$ cat src/rtl/imc_instr_fetch_if.sv
// Purpose : bundles the instruction RAM read port and the decoder handshake.
// Latency : none (wires only).
// Backpressure: the decoder side throttles through instr_ready.
//
// Signals:
//   ram_addr/ram_cs/ram_oe/ram_we : read port driven by the fetch stage.
//   ram_rdata                     : async-read data returned by the RAM.
//   instr_valid/instr_data/instr_pc : buffer head presented to the decoder.
//   instr_ready                   : decoder accepts the head this cycle.
interface imc_instr_fetch_if #(
  parameter int DATA_WIDTH = 16,
  parameter int ADDR_WIDTH = 6
);
  logic [ADDR_WIDTH-1:0] ram_addr;
  logic                  ram_cs;
  logic                  ram_oe;
  logic                  ram_we;
  logic [DATA_WIDTH-1:0] ram_rdata;
  logic                  instr_valid;
  logic [DATA_WIDTH-1:0] instr_data;
  logic [ADDR_WIDTH-1:0] instr_pc;
  logic                  instr_ready;

  // Fetch stage side.
  modport master (
    output ram_addr, ram_cs, ram_oe, ram_we,
    input  ram_rdata,
    output instr_valid, instr_data, instr_pc,
    input  instr_ready
  );

  // RAM + decoder side.
  modport slave (
    input  ram_addr, ram_cs, ram_oe, ram_we,
    output ram_rdata,
    input  instr_valid, instr_data, instr_pc,
    output instr_ready
  );
endinterface

$ cat src/rtl/imc_instr_fetch.sv
// Purpose : instruction fetch from async-read RAM into a small elastic buffer for the IMC decoder.
// Latency : start at edge k -> first word valid after edge k+1; 1 word/cycle sustained.
// Backpressure: RAM is not accessed while the buffer is full and not popping.
//
// Ports:
//   clk, rst_n            : clock, async active-low reset.
//   start, start_addr     : begin a program (IDLE/DONE only).
//   halt_req              : stop fetching and drain (FETCH only).
//   redirect_valid/_addr  : flush and refetch from a new PC (FETCH/DRAIN only).
//   bus (master)          : RAM read port and decoder valid/ready handshake.
//   busy, done            : FETCH/DRAIN indicator; program-finished flag.
module imc_instr_fetch #(
  parameter int                    DATA_WIDTH = 16,
  parameter int                    ADDR_WIDTH = 6,
  parameter int                    RAM_DEPTH  = 64,
  parameter int                    FIFO_DEPTH = 2,
  parameter logic [DATA_WIDTH-1:0] HALT_WORD  = 16'hFFFF
) (
  input  logic                  clk,
  input  logic                  rst_n,
  input  logic                  start,
  input  logic [ADDR_WIDTH-1:0] start_addr,
  input  logic                  halt_req,
  input  logic                  redirect_valid,
  input  logic [ADDR_WIDTH-1:0] redirect_addr,
  imc_instr_fetch_if.master     bus,
  output logic                  busy,
  output logic                  done
);

  localparam int CW = $clog2(FIFO_DEPTH + 1);
  localparam int IW = $clog2(FIFO_DEPTH);
  localparam logic [ADDR_WIDTH-1:0] LAST_ADDR = ADDR_WIDTH'(RAM_DEPTH - 1);

  typedef enum logic [1:0] {
    S_IDLE,
    S_FETCH,
    S_DRAIN,
    S_DONE
  } state_t;

  state_t                state_q, state_d;
  logic [ADDR_WIDTH-1:0] pc_q, pc_d;
  logic [CW-1:0]         count_q;
  logic [DATA_WIDTH-1:0] buf_data [FIFO_DEPTH];
  logic [ADDR_WIDTH-1:0] buf_pc   [FIFO_DEPTH];
  logic [IW-1:0]         wr_idx;
  logic                  pop, push, flush, push_ok, rd_en;

  assign bus.instr_valid = (count_q != '0);
  assign pop     = bus.instr_valid && bus.instr_ready;
  assign push_ok = (count_q < CW'(FIFO_DEPTH)) || pop;

  // Entry 0 is always the head, so the outputs come straight from a register
  // and keep their last value once the buffer empties.
  assign bus.instr_data = buf_data[0];
  assign bus.instr_pc   = buf_pc[0];

  assign bus.ram_addr = pc_q;
  assign bus.ram_cs   = rd_en;
  assign bus.ram_oe   = rd_en;
  assign bus.ram_we   = 1'b0;

  assign busy = (state_q == S_FETCH) || (state_q == S_DRAIN);
  assign done = (state_q == S_DONE);

  always_ff @(posedge clk or negedge rst_n) begin
    if (!rst_n) begin
      state_q <= S_IDLE;
      pc_q    <= '0;
    end else begin
      state_q <= state_d;
      pc_q    <= pc_d;
    end
  end

  always_comb begin
    state_d = state_q;
    pc_d    = pc_q;
    push    = 1'b0;
    flush   = 1'b0;
    rd_en   = 1'b0;
    case (state_q)
      S_IDLE, S_DONE: begin
        if (start) begin
          state_d = S_FETCH;
          pc_d    = start_addr;
        end
      end
      S_FETCH: begin
        if (redirect_valid) begin
          flush = 1'b1;
          pc_d  = redirect_addr;
        end else if (halt_req) begin
          state_d = S_DRAIN;
        end else if (push_ok) begin
          // The halt word itself has to be read to be recognised, so the
          // read strobe stays up in that cycle even though nothing is pushed.
          rd_en = 1'b1;
          if (bus.ram_rdata == HALT_WORD) begin
            state_d = S_DRAIN;
          end else begin
            push = 1'b1;
            if (pc_q == LAST_ADDR) state_d = S_DRAIN;
            else                   pc_d    = pc_q + 1'b1;
          end
        end
      end
      S_DRAIN: begin
        if (redirect_valid) begin
          flush   = 1'b1;
          pc_d    = redirect_addr;
          state_d = S_FETCH;
        end else if (count_q == CW'(pop)) begin
          // Empty now, or the last word leaves this cycle.
          state_d = S_DONE;
        end
      end
      default: state_d = S_IDLE;
    endcase
  end

  // With a simultaneous pop the new word lands one slot lower, after the shift.
  assign wr_idx = pop ? IW'(count_q - 1'b1) : IW'(count_q);

  always_ff @(posedge clk or negedge rst_n) begin
    if (!rst_n) begin
      count_q <= '0;
      for (int i = 0; i < FIFO_DEPTH; i++) begin
        buf_data[i] <= '0;
        buf_pc[i]   <= '0;
      end
    end else if (flush) begin
      // A pop in the redirect cycle is simply dropped along with the rest.
      count_q <= '0;
    end else begin
      for (int i = 0; i < FIFO_DEPTH - 1; i++) begin
        if (pop && ((i + 1) < int'(count_q))) begin
          buf_data[i] <= buf_data[i+1];
          buf_pc[i]   <= buf_pc[i+1];
        end
      end
      if (push) begin
        buf_data[wr_idx] <= bus.ram_rdata;
        buf_pc[wr_idx]   <= pc_q;
      end
      count_q <= count_q + CW'(push) - CW'(pop);
    end
  end

endmodule
$ cat src/flat_wrapper.sv
// flat-port wrapper written by rule: the top's interface ports become plain ports
module imc_instr_fetch_flat 
#(
  parameter int                    DATA_WIDTH = 16,
  parameter int                    ADDR_WIDTH = 6,
  parameter int                    RAM_DEPTH  = 64,
  parameter int                    FIFO_DEPTH = 2,
  parameter logic [DATA_WIDTH-1:0] HALT_WORD  = 16'hFFFF
)
  (clk, rst_n, start, start_addr, halt_req, redirect_valid, redirect_addr, busy, done, bus_ram_addr, bus_ram_cs, bus_ram_oe, bus_ram_we, bus_ram_rdata, bus_instr_valid, bus_instr_data, bus_instr_pc, bus_instr_ready);
  imc_instr_fetch_if #(.DATA_WIDTH(DATA_WIDTH), .ADDR_WIDTH(ADDR_WIDTH)) bus_i ();
  input  logic clk;
  input  logic rst_n;
  input  logic start;
  input  logic [ADDR_WIDTH-1:0] start_addr;
  input  logic halt_req;
  input  logic redirect_valid;
  input  logic [ADDR_WIDTH-1:0] redirect_addr;
  output logic busy;
  output logic done;
  output wire logic [$bits(bus_i.ram_addr)-1:0] bus_ram_addr;
  output wire logic [$bits(bus_i.ram_cs)-1:0] bus_ram_cs;
  output wire logic [$bits(bus_i.ram_oe)-1:0] bus_ram_oe;
  output wire logic [$bits(bus_i.ram_we)-1:0] bus_ram_we;
  input wire logic [$bits(bus_i.ram_rdata)-1:0] bus_ram_rdata;
  output wire logic [$bits(bus_i.instr_valid)-1:0] bus_instr_valid;
  output wire logic [$bits(bus_i.instr_data)-1:0] bus_instr_data;
  output wire logic [$bits(bus_i.instr_pc)-1:0] bus_instr_pc;
  input wire logic [$bits(bus_i.instr_ready)-1:0] bus_instr_ready;
  assign bus_ram_addr = bus_i.ram_addr;
  assign bus_ram_cs = bus_i.ram_cs;
  assign bus_ram_oe = bus_i.ram_oe;
  assign bus_ram_we = bus_i.ram_we;
  assign bus_i.ram_rdata = bus_ram_rdata;
  assign bus_instr_valid = bus_i.instr_valid;
  assign bus_instr_data = bus_i.instr_data;
  assign bus_instr_pc = bus_i.instr_pc;
  assign bus_i.instr_ready = bus_instr_ready;
  imc_instr_fetch #(.DATA_WIDTH(DATA_WIDTH), .ADDR_WIDTH(ADDR_WIDTH), .RAM_DEPTH(RAM_DEPTH), .FIFO_DEPTH(FIFO_DEPTH), .HALT_WORD(HALT_WORD)) u_core (.clk(clk), .rst_n(rst_n), .start(start), .start_addr(start_addr), .halt_req(halt_req), .redirect_valid(redirect_valid), .redirect_addr(redirect_addr), .bus(bus_i), .busy(busy), .done(done));
endmodule
$ cat config.mk
export PLATFORM = ihp-sg13g2
export DESIGN_NAME = imc_instr_fetch_flat
export DESIGN_NICKNAME = d
export VERILOG_FILES = /design/src/rtl/imc_instr_fetch_if.sv /design/src/rtl/imc_instr_fetch.sv /design/src/flat_wrapper.sv
export SDC_FILE = /design/constraint.sdc
export NUM_CORES = 1
export LEC_CHECK = 0
export BUFFER_PORTS_ARGS = -buffer_cell sg13g2_buf_1
export CORE_MARGIN = 20
export CORE_UTILIZATION = 51
export DETAILED_ROUTE_END_ITERATION = 8
export PLACE_DENSITY = 0.82
export SLEW_MARGIN = 30
export SYNTH_ARGS = -nofsm -noshare
export SYNTH_HDL_FRONTEND = slang
export SYNTH_SLANG_ARGS = --single-unit
$ cat constraint.sdc
create_clock -name clk -period 1.3 [get_ports clk]
set_clock_uncertainty 0.15 [all_clocks]
set_input_delay 0.13 -clock clk [delete_from_list [all_inputs] [get_ports clk]]
set_output_delay 0.13 -clock clk [all_outputs]
set_load 0.01 [all_outputs]
==> Word-level counts from Yosys, hierarchy flattened <==
Index checks and enable logic that the tools add are counted.
Widths: inputs -> output; s select.
{ "word_totals": {"elab_cells": 87, "in_bits": 34, "output_inout_bits": 34, "register_bits": 54} }
{ "op_classes": {"n_bitwise": 2, "n_reduce_logical": 12, "addsub": 4, "n_eq_ne": 16, "n_lt_le_gt_ge": 4, "n_mux": 42} }
{ "op_table": {"columns": ["op", "count"], "rows": [
  ["$mux 6", 10],
  ["$mux 16", 3],
  ["$bwmux 32", 1],
  ["$mux 32", 1],
  ["$mux 2", 9],
  ["$pmux 6 s3", 1],
  ["$demux 16 s1", 1],
  ["$eq 16x16->1 const B", 1],
  ["$bwmux 12", 1],
  ["$mux 1", 12],
  ["$mux 12", 1],
  ["$ne 3x3->1 const B", 4],
  ["$add 6x1->6 const B", 1],
  ["$demux 6 s1", 1],
  ["$eq 6x6->1 const B", 1],
  ["$ne 2x2->1 const B", 3],
  ["$ne 3x2->1 const B", 2],
  ["$pmux 2 s3", 1],
  ["$reduce_and 6->1", 1],
  ["$reduce_and 5->1", 1],
  ["$eq 2x2->1 const B", 2],
  ["$ne 4x4->1 const B", 1],
  ["$reduce_or 2->1", 2],
  ["$logic_and 1x1->1", 3],
  ["15 further kinds", 16]
]} }

==> Longest topological paths before layout <==
Gate-level depths: netlist of run 1.
{ "depth": {"ltp_word": 10, "depth_mapped": 8} }

==> Worst setup path before layout of run 1 <==
OpenSTA, ideal clock, no wires.
{ "synth_path": {"kind": "flip-flop to flip-flop", "startpoint": "register u_core.state_q[0]", "endpoint": "register u_core.buf_pc (netlist bit u_core.bus.instr_pc[0])", "path_slack_ns": -0.056, "stages_incl_launch_ff": 9, "path_buffers": 3, "setup_time_ns": 0.122, "arrival_ns": 1.084, "cell_sequence": "dfrbpq_1 -> buf_8 -> nor2b_1 -> nand2b_1 -> buf_4 -> nor4_2 -> buf_8 -> nand3_1 -> nand4_1"} }
{ "synth_via": {"elab_chain_len": 3} }
{ "synth_lines": {"columns": ["item", "line", "text"], "rows": [
  ["from (decl)", "imc_instr_fetch.sv:42", "state_t state_q, state_d;"],
  ["from (signal assigned)", "imc_instr_fetch.sv:72", "state_q <= state_d;"],
  ["$eq 2x1->1 or $eq 2x2->1 (tied branches)", "imc_instr_fetch.sv:83", "case (state_q)"],
  ["$mux 1 or $reduce_or 2->1 (tied branches)", null, null],
  ["$mux 12 or $mux 1 (tied branches)", null, null],
  ["to (signal, indexed assignment)", "imc_instr_fetch.sv:140", "buf_pc[i] <= buf_pc[i+1];"],
  ["to (signal, indexed assignment)", "imc_instr_fetch.sv:145", "buf_pc[wr_idx] <= pc_q;"],
  ["to (decl)", "imc_instr_fetch.sv:46", "logic [ADDR_WIDTH-1:0] buf_pc [FIFO_DEPTH];"]
]} }
Parallel ways exist; a longest one is shown, timed or not.
A chain may end at the register's enable or synchronous reset.

==> Worst setup path after layout of run 1 <==
{ "layout_path": {"startpoint": "register u_core.count_q[1]", "endpoint": "register u_core.buf_data (netlist bit u_core.bus.instr_data[11])"} }
{ "layout_via": {"elab_chain_len": 10} }
{ "layout_lines": {"columns": ["item", "line", "text"], "rows": [
  ["from (decl)", "imc_instr_fetch.sv:44", "logic [CW-1:0] count_q;"],
  ["from (signal assigned)", "imc_instr_fetch.sv:147", "count_q <= count_q + CW'(push) - CW'(pop);"],
  ["$reduce_bool 2->1", "imc_instr_fetch.sv:50", "assign bus.instr_valid = (count_q != '0);"],
  ["$logic_and 1x1->1", "imc_instr_fetch.sv:51", "assign pop = bus.instr_valid && bus.instr_ready;"],
  ["$mux 1", "imc_instr_fetch.sv:124", "assign wr_idx = pop ? IW'(count_q - 1'b1) : IW'(count_q);"],
  ["$not 1->2 (not written as such)", "imc_instr_fetch.sv:144", "buf_data[wr_idx] <= bus.ram_rdata;"],
  ["$ge 2x2->1 (not written as such) or $lt 2x1->1 (tied branches)", "imc_instr_fetch.sv:144", null],
  ["$logic_and 1x1->1 (not written as such)", "imc_instr_fetch.sv:144", null],
  ["$mux 16 (not written as such)", "imc_instr_fetch.sv:144", null],
  ["$demux 16 s1", "imc_instr_fetch.sv:144", null],
  ["$bwmux 32", "imc_instr_fetch.sv:144", null],
  ["$mux 32 (*)", "imc_instr_fetch.sv:143", "if (push) begin"],
  ["to (signal, indexed assignment)", "imc_instr_fetch.sv:139", "buf_data[i] <= buf_data[i+1];"],
  ["to (signal, indexed assignment)", "imc_instr_fetch.sv:144", null],
  ["to (decl)", "imc_instr_fetch.sv:45", "logic [DATA_WIDTH-1:0] buf_data [FIFO_DEPTH];"]
]} }
Mark *: on every way between the ends. The rest lies on a longest branch, timed or not. The select of a mux whose other input is x is not followed.

==> results of run 1 <==
-- placed cells by master, fill, tap and decap left out, types with 8 or more instances in the layout --
cell type	instances
buf_2	31
nand2_1	25
dfrbpq_1	52
nand4_1	48
nor2b_1	8
buf_1	140
a21oi_1	18
mux2_1	26
o21ai_1	13
buf_4	15
buf_8	13
inv_1	10
nand3_1	45
-- layout make-up --
cell class                 instances  area [µm²]
timing repair buffer             193        1830
sequential                        54        2650
clock buffer                       9         131
inverter                           8        43.5
fill                             514        3550
multi-input combinational        243        2660
tie                                1        7.26
clock inverter                     2        10.9
-- flip-flops by register name (all words and copies together), names as in the netlist --
name                   flops
u_core.buf_data           16
u_core.buf_pc              6
u_core.bus.instr_data     16
u_core.bus.instr_pc        6
u_core.bus.ram_addr        6
u_core.count_q             2
u_core.state_q             2
-- tightest hold or removal path, cell delays in order --
cell	delay (ns)
buf_1	0.06
buf_1	0.08
mux2_1	0.11
-- kinds of logic (layout without fill, tap and decap cells) --
| logic type | count (synthesis) | count (layout) |
|---|---|---|
| AO/OA/AOI/OAI | 45 | 45 |
| XOR/XNOR | 2 | 2 |
| AND/OR/NAND/NOR | 169 | 169 |
| buffers and inverters | 61 | 212 |
| flip-flops | 54 | 54 |
| other | 1 | 1 |
| multiplexers | 27 | 27 |
-- power by group through the flow --
stage | logic (mW) | registers (mW) | clock network, mW
after floorplan | 1.20 | 3.53 | 0
after global placement | 1.78 | 3.53 | 0
after detailed placement | 1.84 | 3.57 | 0
after CTS | 1.92 | 3.54 | 0.610
after global routing | 2.28 | 3.60 | 0.676
final | 2.07 | 3.55 | 0.611
-- how the worst max path moves through the flow --
stage / cells past startpoint / end / startpoint / slack [ns]
finish: 8 / u_core.bus.instr_data[11]$_DFFE_PN0N_ / u_core.count_q[1]$_DFF_PN0_ / -0.10
global route: 8 / u_core.bus.instr_data[15]$_DFFE_PN0N_ / u_core.count_q[1]$_DFF_PN0_ / -0.14
CTS: 8 / u_core.bus.instr_data[13]$_DFFE_PN0N_ / u_core.state_q[0]$_DFFE_PN0P_ / -0.03
detailed placement: 7 / u_core.state_q[1]$_DFFE_PN0P_ / bus_ram_rdata[12] / -0.16
global placement: 8 / u_core.bus.instr_data[9]$_DFFE_PN0N_ / bus_ram_rdata[12] / -0.15
floorplan: 8 / u_core.bus.instr_pc[0]$_DFFE_PN0N_ / u_core.state_q[0]$_DFFE_PN0P_ / -0.06
-- metal layers --
| layer | share of wire (%) | track usage [%] | wire, µm | vias up |
|---|---|---|---|---|
| Metal5 | 0.14 | 0 | 19 | - |
| Metal4 | 8.1 | 0.193 | 1140 | 4 |
| Metal3 | 41 | 11.9 | 5770 | 201 |
| Metal2 | 51 | 21.4 | 7100 | 1551 |
| Metal1 | - | - | - | 1638 |
-- metrics by stage --
step / setup slack (ns) / total power [mW] / area [µm²]
after floorplan: -0.0565 / 4.73 / 5850
after global placement: -0.150 / 5.31 / 6740
after detailed placement: -0.164 / 5.41 / 6740
after CTS: -0.0273 / 6.07 / 7040
after global routing: -0.138 / 6.56 / 7330
final: -0.102 / 6.24 / 7330
-- timing repair --
item                                    in CTS  in global routing
pin swaps                                    6                 23
endpoints found under the setup margin      53                 54
setup buffers                               11                 10
resized for setup                           17                 34
==> flow_metrics.py, run 1 <==
metrics = {
    "floorplan": {
        "die_y_um": 147,
        "dieArea_um2": 21600,
        "io_pins": 68,
        "core.rowCount": 27,
        "n_tap_cell": 0,
        "dieWidth_um": 147,
        "start_util_pct": 53.8,
        "core_region_area_um2": 10900,
    },
    "clock_network": {
        "clk_pin_slew_ns": 0.05,
        "root_buffer": "buf_4",
        "clkSinkCount": 54,
        "clk_path_buf_depth": 2,
        "numCtsBuffers": 9,
        "cts_tree": "built",
        "postCtsHoldBufs": 0,
        "clock_latency_ns": 0.24,
        "htreeDepth": 3,
    },
    "pwr": {
        "p_switching_mw": 1.74,
        "p_clk_share_pct": 9.8,
        "ir_drop_uv": 7440,
        "combPwrFrac_pct": 33.3,
        "sequentialPowerShare_pct": 56.9,
        "switching_share_pct": 27.9,
        "power_density_nw_per_um2": 851,
        "internal_power_mw": 4.50,
        "cellLeakagePower_nw": 272,
    },
    "global_route": {
        "grt_pass1_wl_um": 20100,
        "overflow": 0,
        "antenna_found_initial": 0,
        "grt_pass1_vias": 3133,
        "grt_start_max_net_pins": 9,
        "grt_util_all_layers_pct": 8.07,
    },
    "setup_path": {
        "rrSetupSlack_ns": -0.10,
        "cp.arrival_ns": 1.34,
        "cp_slowest_stage_delay_ns": 0.25,
        "worstPathMaxFanout": 8,
        "crit_type": "reg -> reg",
        "cp-end-kind": "register",
        "r2r_start": "u_core.count_q[1]$_DFF_PN0_",
        "r2r_cells": 8,
        "critPathLaunchType": "register",
        "critPathSlowestCell": "or4_1",
        "cp.required_ns": 1.24,
        "reg2reg_to": "u_core.bus.instr_data[11]$_DFFE_PN0N_",
        "path_delay_family": "simple AND/OR/NAND/NOR gates",
        "path_buf_inv": 3,
        "path_cells": "and2_1, mux2_1, or4_1, buf_4, buf_8, buf_1, nand4_1, nand4_1",
        "cpMostUsedCell": "nand4_1",
    },
    "synthesis": {
        "synth-simple-area-share_pct": 27.8,
        "yosys_warnings": 1,
        "synthTopCellsByArea": "dfrbpq_1, nand4_1, mux2_1",
        "synthXorXnorAreaFrac_pct": 0.497,
        "yosysTopAreaCellShare_pct": 45.3,
        "syn_area_per_cell_um2": 16.3,
        "synth_common_cells": "dfrbpq_1, nand4_1, nand3_1",
        "yosys.area.top_type": "dfrbpq_1",
        "yosysUniqueCellTypes": 32,
        "synth_seq_cells": 54,
        "synth_cells": 359,
        "synth_comb_area_leader": "simple AND/OR/NAND/NOR gates",
        "synth_nets": 393,
        "synth_compound_area_share_pct": 7.85,
        "synth_mux_area_share_pct": 8.38,
        "ys.flop_type": "dfrbpq_1",
        "seq_area_frac_synth_pct": 45.3,
        "yosysMostFrequentCell": "dfrbpq_1",
        "synth_area_um2": 5850,
    },
    "finish": {
        "layout.cells.non_filler": 510,
        "antenna-diode-count": 0,
        "area_growth_syn_to_layout_pct": 25.4,
        "final_util_pct": 67.4,
        "nets": 544,
        "drive_gt1_share_pct": 15.5,
    },
    "drt": {
        "viasPerCell": 6.65,
        "wirelength_um": 14000,
        "first_pass_iters": 4,
        "drtAntennaViolNets": 0,
        "via_count": 3394,
        "drt-initial-drc-count": 238,
        "drc_errors": 0,
        "routedWlPerCell_um": 27.5,
    },
    "run_status": {
        "status": "finished with violations",
        "violations": "setup timing",
    },
    "placed_design": {
        "place_congestion": 0.525,
        "dpl.hpwl_um": 10400,
        "dp.cells": 479,
        "io_buffers": 66,
    },
    "timing": {
        "drv_fanout": 0,
        "finalCritPeriodShare_pct": 108,
        "max_slew_margin_pct": 90.3,
        "setup_ws_ns": -0.102,
        "rsz0062_at_grt": "true",
        "fin_tns_setup_ns": -2.61,
        "fmax_mhz": 713,
        "hold_slack_ns": 0.0315,
        "worstMarginPinSlew_ns": 0.244,
        "hold_viol": 0,
        "slew_violations": 0,
        "period_needed_ns": 1.40,
        "setup_viol": 47,
    },
    "hold_path": {
        "hold_path.class": "in -> reg",
        "min_path_cells": 3,
        "holdPathEnd": "u_core.buf_data[10]$_DFFE_PN0P_",
        "hold_start": "bus_ram_rdata[10]",
    },
    "flow_run": {
        "drv_cap": 0,
    },
}
No activity file was read; power rests on OpenSTA's default activity.
==> run 2: changes to the inputs <==
--- a/config.mk
+++ b/config.mk
@@ -6,10 +6,10 @@
 export NUM_CORES = 1
 export LEC_CHECK = 0
 export BUFFER_PORTS_ARGS = -buffer_cell sg13g2_buf_1
-export CORE_MARGIN = 20
-export CORE_UTILIZATION = 51
+export CORE_MARGIN = 24
+export CORE_UTILIZATION = 56
 export DETAILED_ROUTE_END_ITERATION = 8
-export PLACE_DENSITY = 0.82
+export PLACE_DENSITY = 0.86
 export SLEW_MARGIN = 30
 export SYNTH_ARGS = -nofsm -noshare
 export SYNTH_HDL_FRONTEND = slang
==> constraint.sdc (replaced) <==
create_clock -name clk -period 1.4 [get_ports clk]
set_clock_uncertainty 0.15 [all_clocks]
set_input_delay 0.14 -clock clk [delete_from_list [all_inputs] [get_ports clk]]
set_output_delay 0.14 -clock clk [all_outputs]
set_load 0.01 [all_outputs]
==> flow_metrics.py, run 2 (synthesis results as in run 1) <==
metrics = {
    "timing": {
        "setup_viol": 0,
        "hold_slack_ns": 0.0293,
        "fmax_mhz": 734,
        "max_slew_margin_pct": 90.7,
        "finalCritPeriodShare_pct": 97.3,
        "worstMarginPinSlew_ns": 0.232,
        "slew_violations": 0,
        "drv_fanout": 0,
        "hold_viol": 0,
        "period_needed_ns": 1.36,
    },
    "drt": {
        "via_count": 3218,
        "wl_metal3_um": 5660,
        "metal4_length_um": 745,
        "highest-signal-layer": "Metal5",
        "drtAntennaViolNets": 0,
        "drt-initial-drc-count": 333,
        "drc_errors": 0,
        "viasPerCell": 6.68,
        "routedWlPerCell_um": 27.0,
        "metal2_length_um": 6600,
        "first_pass_iters": 4,
        "wirelength_um": 13000,
    },
    "placed_design": {
        "dpl.hpwl_um": 10500,
        "io_buffers": 66,
        "place_congestion": 0.531,
    },
    "global_route": {
        "grt_pass1_wl_um": 20100,
        "antenna_found_initial": 0,
        "overflow": 0,
        "grt_pass1_vias": 3074,
        "grt_util_all_layers_pct": 7.89,
        "grt_start_max_net_pins": 9,
    },
    "flow_run": {
        "drv_cap": 0,
    },
    "floorplan": {
        "io_pins": 68,
        "core_region_area_um2": 10000,
        "dieArea_um2": 22600,
        "dieWidth_um": 150,
        "core.rowCount": 26,
        "n_tap_cell": 0,
        "start_util_pct": 58.5,
        "die_y_um": 150,
    },
    "setup_path": {
        "worstPathMaxFanout": 8,
        "cp-end-kind": "register",
        "critPathLaunchType": "register",
        "crit_type": "reg -> reg",
        "cp.arrival_ns": 1.32,
        "cp.required_ns": 1.35,
    },
    "finish": {
        "area_growth_syn_to_layout_pct": 17.5,
        "drive_gt1_share_pct": 10.6,
        "final_cell_mix": "buf_1, dfrbpq_1, nand4_1, nand3_1",
        "final_common_cell": "buf_1",
        "final_util_pct": 68.7,
        "nFillCells": 481,
        "nets": 516,
        "antenna-diode-count": 0,
    },
    "clock_network": {
        "clk_pin_slew_ns": 0.05,
        "clock_latency_ns": 0.24,
        "clkSinkCount": 54,
        "cts_tree": "built",
        "numCtsBuffers": 9,
        "htreeDepth": 3,
        "root_buffer": "buf_4",
        "clk_path_buf_depth": 2,
    },
    "pwr": {
        "cellLeakagePower_nw": 236,
        "p_clk_share_pct": 10.1,
        "switching_share_pct": 27.5,
        "sequentialPowerShare_pct": 59.2,
        "finalPower_mw": 5.57,
        "internal_power_mw": 4.03,
        "power_density_nw_per_um2": 810,
        "combPwrFrac_pct": 30.8,
        "ir_drop_uv": 6470,
        "p_switching_mw": 1.53,
    },
    "run_status": {
        "status": "finished, final reports clean",
    },
    "hold_path": {
        "hold_path.class": "in -> reg",
    },
}
==> run 2: cell types whose count changed in the layout (fill, tap and decap cells not counted), moves of 2 or more <==
cell and change:
buf_4 -4, nand2_1 +2, buf_1 -13, dlygate4sd3_1 +4, buf_8 -6, buf_2 -6
nand2_2 -2, buf_16 -3
==> run 2: worst paths after layout <==
path	start	slack, ns	end	cells after the start
max	u_core.count_q[1]$_DFF_PN0_	0.04	u_core.bus.instr_data[13]$_DFFE_PN0N_	7
min	bus_ram_rdata[3]	0.03	u_core.buf_data[3]$_DFFE_PN0P_	3
max reg2reg	u_core.count_q[1]$_DFF_PN0_	0.04	u_core.bus.instr_data[13]$_DFFE_PN0N_	7
min reg2reg	u_core.buf_data[2]$_DFFE_PN0P_	0.17	u_core.buf_data[2]$_DFFE_PN0P_	1
max in group asynchronous	rst_n	0.65	u_core.bus.instr_pc[3]$_DFFE_PN0N_	3
min in group asynchronous	rst_n	0.11	u_core.bus.instr_data[3]$_DFFE_PN0N_	1
==> run 2: routing by layer <==
layer | track usage (%) | vias to the layer above
Metal1 | - | 1579
Metal2 | 20.9 | 1478
Metal3 | 11.7 | 157
Metal4 | 0.0827 | 4
Metal5 | 0 | -
==> run 2: cell type report <==
class	instances	area, µm²	share of cell area, %
Sequential cell	54	2650	38.5
Multi-Input combinational cell	243	2620	38.2
Timing Repair Buffer	165	1410	20.5
Clock buffer	9	131	1.90
Inverter	8	43.5	0.634
Clock inverter	2	10.9	0.158
Tie cell	1	7.26	0.106
==> run 2: what timing repair did <==
action	in CTS	in global routing
pin swaps	2	4
endpoints found under the hold margin	3	1
setup buffers	0	3
gates cloned	0	0
setup endpoints to repair	15	52
gates resized for setup	2	13
hold buffers	3	1
==> run 2: critical path, cell delays in order (launching register included) <==
cell      delay (ns)
dfrbpq_2        0.21
and2_1          0.09
mux2_1          0.14
or4_1           0.25
buf_8           0.11
buf_2           0.09
nand4_1         0.07
nand4_1         0.11
==> run 2: power by group through the flow <==
stage               clock (mW)  sequential, mW  combinational, mW
finish                   0.560            3.29               1.71
global route             0.630            3.35               1.91
CTS                      0.568            3.29               1.70
detailed placement           0            3.32               1.68
global placement             0            3.28               1.62
floorplan                    0            3.27               1.12
==> run 2: metrics by stage <==
step                      setup TNS [ns]  setup slack (ns)  cell area, µm²  cells
after global routing              -0.244           -0.0486            6870    482
after floorplan                        0            0.0435            5850    359
after CTS                              0         0.0000906            6790    478
after detailed placement           -3.00            -0.101            6590    464
after global placement            -0.853           -0.0496            6590    464
final                                  0            0.0372            6870    482
==> run 3: changes to the inputs <==
--- a/config.mk
+++ b/config.mk
@@ -5,6 +5,7 @@
 export SDC_FILE = /design/constraint.sdc
 export NUM_CORES = 1
 export LEC_CHECK = 0
+export ABC_AREA = 1
 export BUFFER_PORTS_ARGS = -buffer_cell sg13g2_buf_1
 export CORE_MARGIN = 24
 export CORE_UTILIZATION = 56
==> flow_metrics.py, run 3 <==
metrics = {
    "drt": {
        "wirelength_um": 11700,
        "via_count": 2884,
        "drt-initial-drc-count": 235,
        "routedWlPerCell_um": 22.1,
        "drc_errors": 0,
        "viasPerCell": 5.44,
        "first_pass_iters": 4,
        "drtAntennaViolNets": 0,
    },
    "setup_path": {
        "endpoint": "u_core.bus.instr_pc[5]$_DFFE_PN0N_",
        "critPathLaunchType": "register",
        "cp_slowest_stage_delay_ns": 0.21,
        "cp-end-kind": "register",
        "crit_type": "reg -> reg",
        "path_cells": "inv_4, nand2_2, nor2_2, nand2_2, nor2_2, nand2b_2, a21oi_2, buf_4, nand2_2, nand2_1",
        "cp.required_ns": 1.36,
        "cpMostUsedCell": "nand2_2",
        "r2r_cells": 10,
        "critPathSlowestCell": "dfrbpq_2",
        "worstSetupStartpoint": "u_core.state_q[1]$_DFFE_PN0P_",
        "r2r_start": "u_core.state_q[1]$_DFFE_PN0P_",
        "cp.arrival_ns": 1.31,
        "worstPathMaxFanout": 6,
        "reg2reg_to": "u_core.bus.instr_pc[5]$_DFFE_PN0N_",
        "rrSetupSlack_ns": 0.05,
    },
    "synthesis": {
        "yosysTopAreaCellShare_pct": 46.0,
        "synth_area_um2": 5750,
        "syn_area_per_cell_um2": 13.8,
        "synth_nets": 451,
        "seq_area_frac_synth_pct": 46.0,
        "synth_seq_cells": 54,
        "synthTopCellsByArea": "dfrbpq_1, nand2_1, nand2_2",
        "yosysMostFrequentCell": "nand2_1",
        "synth_cells": 417,
        "yosys_warnings": 1,
        "synth_common_cells": "nand2_1, dfrbpq_1, nand2_2",
        "yosys.area.top_type": "dfrbpq_1",
        "ys.flop_type": "dfrbpq_1",
        "yosysUniqueCellTypes": 23,
    },
    "finish": {
        "final_common_cell": "nand2_1",
        "final_cell_mix": "nand2_1, buf_1, nand2_2, dfrbpq_1, inv_1",
        "drive_gt1_share_pct": 17.9,
        "antenna-diode-count": 0,
        "area_growth_syn_to_layout_pct": 19.4,
        "nets": 564,
    },
    "floorplan": {
        "io_pins": 68,
        "dieWidth_um": 149,
        "core.rowCount": 26,
        "n_tap_cell": 0,
        "dieArea_um2": 22300,
        "start_util_pct": 57.8,
        "core_region_area_um2": 9950,
        "die_y_um": 149,
    },
    "pwr": {
        "p_switching_mw": 1.38,
        "sequentialPowerShare_pct": 59.1,
        "combPwrFrac_pct": 30.1,
        "ir_drop_uv": 14300,
        "internal_power_mw": 3.85,
        "cellLeakagePower_nw": 239,
        "switching_share_pct": 26.4,
        "power_density_nw_per_um2": 761,
        "p_clk_share_pct": 10.8,
    },
    "placed_design": {
        "dpl.hpwl_um": 9130,
        "place_congestion": 0.553,
        "pre_cts_ws_ns": -0.0708,
        "io_buffers": 66,
    },
    "clock_network": {
        "root_buffer": "buf_4",
        "clkSinkCount": 54,
        "clk_path_buf_depth": 2,
        "htreeDepth": 3,
        "clock_latency_ns": 0.23,
        "numCtsBuffers": 9,
        "cts_tree": "built",
        "clk_pin_slew_ns": 0.05,
    },
    "hold_path": {
        "min_path_cells": 4,
        "hold_start": "bus_ram_rdata[10]",
        "hold_path.class": "in -> reg",
    },
    "global_route": {
        "grt_start_max_net_pins": 9,
        "grt_pass1_vias": 2938,
        "antenna_found_initial": 0,
        "grt_util_all_layers_pct": 7.21,
        "grt_pass1_wl_um": 18200,
        "overflow": 0,
    },
    "timing": {
        "fmax_mhz": 740,
        "setup_ws_ns": 0.0481,
        "max_slew_margin_pct": 89.2,
        "setup_viol": 0,
        "hold_viol": 0,
        "worstMarginPinSlew_ns": 0.270,
        "finalCritPeriodShare_pct": 96.6,
        "fin_tns_setup_ns": 0,
        "period_needed_ns": 1.35,
        "slew_violations": 0,
        "drv_fanout": 0,
        "rsz0062_at_grt": "true",
    },
    "run_status": {
        "status": "finished, final reports clean",
    },
    "flow_run": {
        "drv_cap": 0,
    },
}
-- run 3: cell count changes in the layout (fill, tap and decap cells not counted), sizes merged, moves of 11 or more --
cell / delta
buf: -35
dlygate4sd3: +11
inv: +17
mux2: -17
nand2: +171
nand3: -28
nand4: -48
nor2: +17
-- run 3: cell families (layout without fill, tap and decap cells) --
| family | Yosys count | after routing | share of synthesized area (%) |
|---|---|---|---|
| AND/OR/NAND/NOR | 260 | 260 | 37.2 |
| buffers and inverters | 64 | 177 | 8.77 |
| flip-flops | 54 | 54 | 46.0 |
| AO/OA/AOI/OAI | 28 | 28 | 4.73 |
| multiplexers | 10 | 10 | 3.16 |
| other | 1 | 1 | 0.126 |
-- run 3: per-stage QoR --
step                      total power, mW  instances  instance area, µm²  util [%]  hold WS [ns]
after global placement               4.50        491                6270      63.0         0.127
after global routing                 5.53        530                6870      69.0        0.0311
after CTS                            5.15        517                6660      66.9      0.000261
after floorplan                      4.11        417                5750         -        0.0870
after detailed placement             4.57        491                6270      63.0         0.131
final                                5.23        530                6870      69.0        0.0307
-- run 3: routing by layer --
metal / GRT usage (%) / vias up / routed length (µm)
Metal1: - / 1534 / -
Metal5: 0 / - / 0
Metal3: 10.6 / 94 / 4710
Metal2: 19.1 / 1256 / 6430
Metal4: 0.167 / 0 / 576
-- run 3: worst max-delay path, delay by kind of cell, from the launching register on --
family | cells | cell delay (ns)
buf+inv | 2 | 0.19
flops | 1 | 0.21
compound gates | 1 | 0.16
simple gates | 7 | 0.53
-- run 3: how the worst min path moves through the flow --
stage / to / slack, ns
floorplan: u_core.buf_data[0]$_DFFE_PN0P_ / 0.09
global placement: u_core.buf_pc[4]$_DFFE_PN0P_ / 0.13
detailed placement: u_core.buf_pc[5]$_DFFE_PN0P_ / 0.13
CTS: u_core.buf_data[2]$_DFFE_PN0P_ / 0.0003
global route: u_core.buf_data[10]$_DFFE_PN0P_ / 0.03
finish: u_core.buf_data[10]$_DFFE_PN0P_ / 0.03
-- run 3: layout make-up --
class,instances,area [µm²]
clock buffers,9,131
clock inverters,2,10.9
fillers,459,3090
inverters,25,142
multi-input cells,298,2630
flip-flops and latches,54,2650
tie cells,1,7.26
repair buffers,141,1290
-- run 3: power by group through the flow --
stage          Sequential, mW  Clock [mW]  Combinational, mW
2_1_floorplan            3.09           0               1.02
3_3_place_gp             3.09           0               1.41
3_5_place_dp             3.12           0               1.45
4_1_cts                  3.08       0.578               1.49
5_1_grt                  3.13       0.634               1.76
6_report                 3.09       0.566               1.57
-- run 3: what timing repair did --
action,CTS,global route
gates resized for setup,1,29
pin swaps,2,15
gates cloned,0,0
setup endpoints to repair,7,53
setup buffers,1,13
endpoints found under the hold margin,14,1
hold buffers,14,1
